File: src/rtl/program_loader.sv
// program_loader
// Writer side of the instruction memory. Receives a framed byte stream over a
// valid/ready handshake, assembles instructions (high byte first), writes them
// sequentially from address 0 and verifies an XOR checksum. The cpu is held in
// reset until a frame has loaded with a matching checksum.
//
// Frame: N (count), 2*N payload bytes, checksum (XOR of header and payload).
//
// Ports:
//   clk           clock, all logic on posedge
//   rst           synchronous active-low reset
//   in_data       stream byte
//   in_valid      in_data is valid
//   in_ready      loader accepts a byte this cycle (decoded from state only)
//   start         reload request, honoured only in DONE or ERROR
//   mem_data      instruction to write (holds last written value)
//   mem_addr      write address (holds last written value)
//   mem_en_write  one-cycle write strobe
//   cpu_rst       active-high cpu reset, 1 while not DONE
//   done          program loaded and checksum matched
//   error         checksum mismatch
//   loaded_count  instructions written in the current/last frame
//
// state   | meaning
// --------+---------------------------------------------------
// IDLE    | waiting for header byte N
// HI      | waiting for instruction high byte
// LO      | waiting for instruction low byte
// WRITE   | one-cycle memory write strobe, advance address
// CSUM    | waiting for checksum byte
// DONE    | frame loaded cleanly, cpu released
// ERROR   | checksum mismatch, cpu held in reset

module program_loader #(
    parameter int INST_SIZE = 16,
    parameter int ADDR_SIZE = 8,
    parameter int BYTE_SIZE = 8
) (
    input  logic                 clk,
    input  logic                 rst,
    input  logic [BYTE_SIZE-1:0] in_data,
    input  logic                 in_valid,
    output logic                 in_ready,
    input  logic                 start,
    output logic [INST_SIZE-1:0] mem_data,
    output logic [ADDR_SIZE-1:0] mem_addr,
    output logic                 mem_en_write,
    output logic                 cpu_rst,
    output logic                 done,
    output logic                 error,
    output logic [ADDR_SIZE-1:0] loaded_count
);

    typedef enum logic [2:0] {
        S_IDLE  = 3'd0,
        S_HI    = 3'd1,
        S_LO    = 3'd2,
        S_WRITE = 3'd3,
        S_CSUM  = 3'd4,
        S_DONE  = 3'd5,
        S_ERROR = 3'd6
    } state_t;

    state_t state;
    state_t state_next;

    logic [INST_SIZE-1:0] inst;
    logic [ADDR_SIZE-1:0] addr;
    logic [ADDR_SIZE-1:0] addr_inc;
    logic [ADDR_SIZE-1:0] count_n;
    logic [BYTE_SIZE-1:0] csum;
    logic                 accept;

    // Outputs decoded purely from the registered state.
    assign in_ready     = (state == S_IDLE) || (state == S_HI) ||
                          (state == S_LO)   || (state == S_CSUM);
    assign mem_en_write = (state == S_WRITE);
    assign done         = (state == S_DONE);
    assign error        = (state == S_ERROR);
    assign cpu_rst      = (state != S_DONE);

    assign accept   = in_valid && in_ready;
    assign addr_inc = addr + ADDR_SIZE'(1);

    always_ff @(posedge clk) begin
        if (!rst) begin
            state <= S_IDLE;
        end else begin
            state <= state_next;
        end
    end

    always_comb begin
        state_next = state;
        case (state)
            S_IDLE: begin
                if (accept) begin
                    state_next = (in_data == '0) ? S_CSUM : S_HI;
                end
            end
            S_HI: begin
                if (accept) begin
                    state_next = S_LO;
                end
            end
            S_LO: begin
                if (accept) begin
                    state_next = S_WRITE;
                end
            end
            S_WRITE: begin
                state_next = (addr_inc == count_n) ? S_CSUM : S_HI;
            end
            S_CSUM: begin
                if (accept) begin
                    state_next = (in_data == csum) ? S_DONE : S_ERROR;
                end
            end
            S_DONE, S_ERROR: begin
                if (start) begin
                    state_next = S_IDLE;
                end
            end
            default: state_next = S_IDLE;
        endcase
    end

    always_ff @(posedge clk) begin
        if (!rst) begin
            inst         <= '0;
            addr         <= '0;
            count_n      <= '0;
            csum         <= '0;
            mem_data     <= '0;
            mem_addr     <= '0;
            loaded_count <= '0;
        end else begin
            case (state)
                S_IDLE: begin
                    if (accept) begin
                        count_n      <= ADDR_SIZE'(in_data);
                        csum         <= in_data;
                        addr         <= '0;
                        loaded_count <= '0;
                    end
                end
                S_HI: begin
                    if (accept) begin
                        inst[INST_SIZE-1:BYTE_SIZE] <= in_data;
                        csum                        <= csum ^ in_data;
                    end
                end
                S_LO: begin
                    if (accept) begin
                        inst[BYTE_SIZE-1:0] <= in_data;
                        csum                <= csum ^ in_data;
                        // Load the write port here so it is valid during the
                        // WRITE cycle and holds afterwards while inst is reused.
                        mem_data <= {inst[INST_SIZE-1:BYTE_SIZE], in_data};
                        mem_addr <= addr;
                    end
                end
                S_WRITE: begin
                    addr         <= addr_inc;
                    loaded_count <= loaded_count + ADDR_SIZE'(1);
                end
                default: ;
            endcase
        end
    end

endmodule

File: config.mk
export PLATFORM = asap7
export DESIGN_NAME = program_loader
export DESIGN_NICKNAME = d
export VERILOG_FILES = /design/src/rtl/program_loader.sv
export SDC_FILE = /design/constraint.sdc
export NUM_CORES = 1
export LEC_CHECK = 0
export BUFFER_PORTS_ARGS = -buffer_cell BUFx2_ASAP7_75t_R
export CAP_MARGIN = 10
export CELL_PAD_IN_SITES_DETAIL_PLACEMENT = 0
export CELL_PAD_IN_SITES_GLOBAL_PLACEMENT = 1
export CORE_ASPECT_RATIO = 0.75
export CORE_MARGIN = 1
export CORE_UTILIZATION = 42
export CORNER = TC
export DETAILED_ROUTE_END_ITERATION = 10
export GPL_TIMING_DRIVEN = 0
export HOLD_SLACK_MARGIN = 3.0
export PLACE_DENSITY = 0.86
export RECOVER_POWER = 50
export SYNTH_ARGS = -nofsm -noshare
export SYNTH_HDL_FRONTEND = slang
export SYNTH_SLANG_ARGS = --single-unit
File: constraint.sdc
# times in ps, capacitances in fF
create_clock -name clk -period 300 [get_ports clk]
set_input_delay 30 -clock clk [delete_from_list [all_inputs] [get_ports clk]]
set_output_delay 30 -clock clk [all_outputs]
set_load 3 [all_outputs]
==> results.cfg, run 1 <==
[status]
run_status = finished with violations
violated_checks = negative setup slack

[power_and_ir_drop]
power_switching_uw = 204
fin_total_pwr_uw = 709
power_density_mw_per_mm2 = 11800
power.share.clock_pct = 33.7
netSwitchingFraction_pct = 28.8
ir_worst_vdd_uv = 3650
internal_power_uw = 505
power.share.combinational_pct = 22.6
power_frac_seq_pct = 43.7
power.leakage_uw = 0.0603

[placement]
place_ws_ps = -21.7
placedCellCount = 510
detailedPlacementHpwl_um = 743
global_placement_routability_congestion = 0.549
place.port_buffers = 47

[sta]
final_period_minus_worst_setup_slack_ps = 304
hold_slack_ps = 7.77
final.period_utilization_pct = 101
grt_setup_unrepaired = true
timing_worst_slew_pin_value_ps = 80.9
final-setup-viol-count = 2
count_of_final_max_slew_check_failures = 0
timing_hold_violations_final = 0
worst_slew_margin_rel_pct = 74.7
clock-skew-final_ps = 3.56
worst_slack_ps = -4.24
fmaxAchievable_mhz = 3290

[flow_run]
drv.max_cap_violation_count = 0

[routing]
post_drt_via_cell_ratio = 6.96
m4RoutedLength_um = 100
wl_per_cell_um = 1.93
route.layer.m2.wl_um = 471
final_antenna_net_count = 0
final_routed_wirelength_um = 1040
drtPass1Iterations = 4
drc_errors = 0
detailedRoute.firstIterationViolations = 87
num_vias = 3756
m3RoutedLength_um = 448

[logic_synthesis]
synth_common_cells = 67 x DFFHQNx1, 52 x INVx1, 51 x OA211x2
syn_nets = 407
netlist.area_leader.share_pct = 38.8
most_instantiated_library_cell_after_synthesis = DFFHQNx1
synthTopCellsByArea = DFFHQNx1 39%, OA211x2 12%, NAND2x1 6.8%, INVx1 4.5%, OA21x2 4.3%
synthDistinctLibCells = 29
ys_seq_area_share_pct = 38.8
syn-mean-instance-area_sq_um = 0.128
synth-async-reset-ratio_pct = 0
synth_warnings = 1
synth_cells = 395
ffs_latches_synth = 67
postSynth.topFlopCell = DFFHQNx1
synth_largest_area_cell = DFFHQNx1
synthesis.area_sq_um = 50.4

[cells_and_area]
utilization_pct = 52.0
layout.cells.non_filler = 540
final_layout_size_suffix_gt1_share_pct = 47.0
diodes = 0
layout-area-overhead-vs-synth_pct = 19.2
final_nets = 479

[cts]
latest_clock_arrival_within_the_worst_skew_pair_ps = 63
cts.reportedPaths.clkPinSlew_ps = 24
cts_inserted_buffers = 9
cts_tree = built
cts-htree-levels = 3
clock-root-buffer = BUFx4
clk_sinks = 67
buffer_levels_on_the_longest_clock_path = 2

[critical_path]
worst-setup-path-type = reg -> reg
worstPathCellList = BUFx6f -> OR4x1 -> AND3x1 -> OR4x1 -> OR5x1 -> OR4x1 -> OA211x2
r2r_slack_ps = -4
critPathMostFrequentCell = OR4x1
timing.critical_path.required_ps = 358
critical-path-max-stage-delay_ps = 55
slowest_stage = DFFHQNx1
worst_ep_arrival_time_ps = 362
timing.critical_path.fanout_max = 6
critPathLaunchType = flip-flop
timing.critical_path.to_type = flip-flop

[floorplan]
floorplan.die.width_um = 14.6
fp-row-count = 34
initial_utilization_pct = 43.6
core_region_area_sq_um = 116
design.portCount = 49
die_y_um = 11.5
dieArea_sq_um = 168

[global_route]
grt_start_max_net_pins = 13
gr_overflow_total = 0
grt_first_pass_wirelength_um = 1670
track_usage_pct = 7.65
number_of_global_route_vias_before_repair = 3510

[min_path]
hold_path_class = in -> reg
## worst max-delay path: cells and delay by family (launching register included)
kind | cells | cell delay [ps]
AO/OA/AOI/OAI | 1 | 35
AND/OR/NAND/NOR | 5 | 185
flip-flops | 1 | 55
buffers and inverters | 1 | 23
## path summary, 6_finish.rpt
check / from / to / depth (start not counted)
hold / removal: in_data[1] / inst[9] / 2
setup / recovery: addr[3] / state[0] / 7
setup reg to reg: addr[3] / state[0] / 7
hold reg to reg: loaded_count[7] / loaded_count[7] / 3
## flip-flops by register name, summed over array words and instances, names as in the netlist
register / count
csum: 8
addr: 8
mem_data: 16
loaded_count: 8
count_n: 8
state: 3
inst: 8
mem_addr: 8
## cells by family (layout without fill, tap and decap cells)
group,Yosys count,in the layout,synth area share [%]
buffers and inverters,80,157,9.03
AO/OA/AOI/OAI,111,111,25.4
flip-flops,67,67,38.8
XOR/XNOR,14,14,4.46
AND/OR/NAND/NOR,123,123,22.3
## per-stage QoR
stage / TNS (ps) / instance area [sq um]
floorplan: 0 / 50.4
CTS: -8.67 / 59.5
global placement: -193 / 55.8
global route: -17.4 / 60.1
detailed placement: -210 / 55.8
finish: -5.23 / 60.1
## power groups by stage
stage / Clock [uW] / Sequential (uW) / Combinational [uW]
floorplan: 0 / 319 / 125
global placement: 0 / 320 / 153
detailed placement: 0 / 321 / 154
CTS: 241 / 310 / 159
global route: 249 / 311 / 167
finish: 239 / 310 / 160
## what timing repair did
action | 4_1_cts | 5_1_grt
hold buffers | 0 | 0
resized for setup | 16 | 4
endpoints found under the setup margin | 15 | 19
setup buffers | 10 | 4
hold endpoints to repair | 0 | 0
pin swaps | 4 | 2
## cell usage in the layout, fill, tap and decap left out, types with 3 or more instances in the layout
| master | netlist | layout |
|---|---|---|
| BUFx3 | 1 | 14 |
| OA21x2 | 21 | 21 |
| AOI211x1 | 8 | 8 |
| DFFHQNx1 | 67 | 67 |
| NAND2x1 | 39 | 36 |
| OR2x2 | 14 | 14 |
| OR4x1 | 6 | 6 |
| XOR2x2 | 9 | 9 |
| NOR2x1 | 9 | 8 |
| OR3x1 | 16 | 16 |
| AND2x2 | 10 | 10 |
| BUFx2 | 24 | 67 |
| OR5x1 | 3 | 3 |
| BUFx6f | 3 | 8 |
| NAND2x2 | 0 | 3 |
| INVx1 | 52 | 51 |
| AND3x1 | 15 | 15 |
| AO21x1 | 14 | 14 |
| BUFx4 | 0 | 9 |
| OA211x2 | 51 | 51 |
| AND4x1 | 6 | 6 |
| XNOR2x2 | 5 | 5 |
| AOI21x1 | 10 | 10 |
## layout make-up
cell class	instances	area, sq um
sequential	67	19.5
timing repair buffer	61	4.71
buffer	28	2.61
clock buffer	13	1.98
multi-input combinational	248	26.7
inverter	52	2.32
clock inverter	3	0.277
tap	68	1.98
fill	621	55.4
## layer usage
metal	share of wire (%)	vias up	GRT usage, %
M7	0	-	0
M6	0	0	0
M5	2.1	0	1.93
M4	9.6	26	2.79
M3	43	197	13.1
M2	45	2029	19.9
M1	-	1504	-
Power figures use the tool's default switching activity.
==> run 2: changes to the inputs <==
--- a/config.mk
+++ b/config.mk
@@ -16,7 +16,7 @@
 export DETAILED_ROUTE_END_ITERATION = 10
 export GPL_TIMING_DRIVEN = 0
 export HOLD_SLACK_MARGIN = 3.0
-export PLACE_DENSITY = 0.86
+export PLACE_DENSITY = 0.83
 export RECOVER_POWER = 50
 export SYNTH_ARGS = -nofsm -noshare
 export SYNTH_HDL_FRONTEND = slang
==> run 2 against run 1 <==
The flow still finishes with violations (negative setup slack). Worst setup slack worse by 0.42 ps. Highest routed layer unchanged. Die area stayed put. Via count is 0.37% lower. Clock power is 7% lower. Sequential share of layout area is 0.24 points higher. Design area is 0.73% lower. Utilization is 0.38 points lower. Critical path depth stayed put. Combinational power hardly changed. Non-clock buffer count is 2 lower. Sequential power hardly changed. Sequential cell count stayed put.
==> results.cfg, run 2 (synthesis results as in run 1) <==
[routing]
route.layer.m2.wl_um = 480
m4RoutedLength_um = 108
wl_per_cell_um = 1.94
drc_errors = 0
drtPass1Iterations = 4
post_drt_via_cell_ratio = 6.96
m3RoutedLength_um = 431
num_vias = 3742
final_antenna_net_count = 0
detailedRoute.firstIterationViolations = 72
final_routed_wirelength_um = 1040

[cts]
cts.reportedPaths.clkPinSlew_ps = 24
buffer_levels_on_the_longest_clock_path = 2
latest_clock_arrival_within_the_worst_skew_pair_ps = 63
cts_inserted_buffers = 9
clock-root-buffer = BUFx4
cts_hold_repair.buffers = 0
cts_tree = built
clk_sinks = 67
cts-htree-levels = 3

[sta]
final.period_utilization_pct = 102
timing_hold_violations_final = 0
worst_slew_margin_rel_pct = 75.7
final_period_minus_worst_setup_slack_ps = 305
count_of_final_max_slew_check_failures = 0
timing_worst_slew_pin_value_ps = 77.7
worst_slack_ps = -4.66
grt_setup_unrepaired = true
fmaxAchievable_mhz = 3280
clock-skew-final_ps = 3.84
final-setup-viol-count = 2
timing.setup.tns_ps = -8.20

[cells_and_area]
layout.cells.non_filler = 538
multi_input_comb_area_sq_um = 26.7
final_nets = 477
registers.top_by_ff_count = mem_data
number_of_flip_flops_under_the_largest_register_name = 16
layout_common_cells = 67 x DFFHQNx1, 66 x BUFx2, 51 x INVx1, 51 x OA211x2, 36 x NAND2x1
final_layout_size_suffix_gt1_share_pct = 46.8
final_instance_area_sq_um = 59.6
layout.area.seq_sq_um = 19.5
final_common_cell = DFFHQNx1
utilization_pct = 51.6
filler_cell_count = 614
layout-area-overhead-vs-synth_pct = 18.4
diodes = 0

[status]
run_status = finished with violations
violated_checks = negative setup slack

[critical_path]
timing.critical_path.required_ps = 358
timing.critical_path.fanout_max = 4
cp_top_family = simple AND/OR/NAND/NOR gates
worst-path-buf-inv = 1
worstPathCellList = BUFx6f -> OR4x1 -> AND3x1 -> OR4x1 -> OR5x1 -> OR4x1 -> OA211x2
worst-setup-path-type = reg -> reg
timing.critical_path.to_type = flip-flop
worst_ep_arrival_time_ps = 363
critPathMostFrequentCell = OR4x1
critical-path-max-stage-delay_ps = 55
critPathLaunchType = flip-flop
slowest_stage = DFFHQNx1

[min_path]
hold_path_class = in -> reg

[global_route]
gr_overflow_total = 0
number_of_global_route_vias_before_repair = 3508
track_usage_pct = 7.69
grt_start_max_net_pins = 13
grt_first_pass_wirelength_um = 1660

[floorplan]
floorplan.die.width_um = 14.6
die_y_um = 11.5
initial_utilization_pct = 43.6
dieArea_sq_um = 168
core_region_area_sq_um = 116
design.portCount = 49
fp-row-count = 34

[flow_run]
drv.max_cap_violation_count = 0

[placement]
placedInstanceArea_sq_um = 55.8
global_placement_routability_congestion = 0.541
detailedPlacementHpwl_um = 756
placedCellCount = 510
place.port_buffers = 47

[power_and_ir_drop]
power_density_mw_per_mm2 = 11600
ir_worst_vdd_uv = 3330
power.leakage_uw = 0.0592
==> run 2: changes by cell type in the layout (fill, tap and decap cells not counted) <==
cell and change:
INVx6 +1, BUFx3 -1, BUFx24 -1, BUFx10 +1
BUFx2 -1, BUFx6f -2, BUFx4f +2, INVx5 -1
==> run 2: final timing paths <==
check / from / to / slack [ps] / depth (start not counted)
worst min-delay path: in_data[2] / inst[10] / 8 / 2
worst max register to register: addr[3] / state[0] / -5 / 7
worst max-delay path: addr[3] / state[0] / -5 / 7
worst min register to register: loaded_count[7] / loaded_count[7] / 72 / 3
==> run 2: cell type report <==
cell class,instances,area share [%]
Multi-Input combinational cell,248,44.7
Inverter,52,3.89
Timing Repair Buffer,59,7.50
Buffer,28,4.33
Clock buffer,13,3.01
Sequential cell,67,32.8
Tap cell,68,3.32
Clock inverter,3,0.489
==> run 2: metal layers <==
metal  share of wire, %  track usage (%)
M3                   41             13.0
M6                    0                0
M5                  2.1             1.85
M2                   46             20.1
M4                   10             2.96
M7                    0                0
==> run 2: repair_timing <==
item / CTS / global route
setup buffers: 7 / 5
endpoints found under the setup margin: 14 / 5
hold endpoints to repair: 0 / 0
pin swaps: 10 / 7
resized for setup: 17 / 3
==> run 2: power by group <==
group          switching (uW)  leakage [uW]  total [uW]  internal (uW)
clock network             104       0.00273         222            119
logic                    85.7        0.0416         160           74.4
registers                13.8        0.0148         310            296
total                     203        0.0592         692            489
==> run 2: stage by stage <==
step,hold WS [ps],setup slack (ps),power [uW]
4_1_cts,6.78,-12.3,693
6_report,7.77,-4.66,692
3_5_place_dp,73.2,-23.5,474
3_3_place_gp,72.5,-21.8,473
2_1_floorplan,49.4,0.702,444
5_1_grt,4.33,-10.7,713
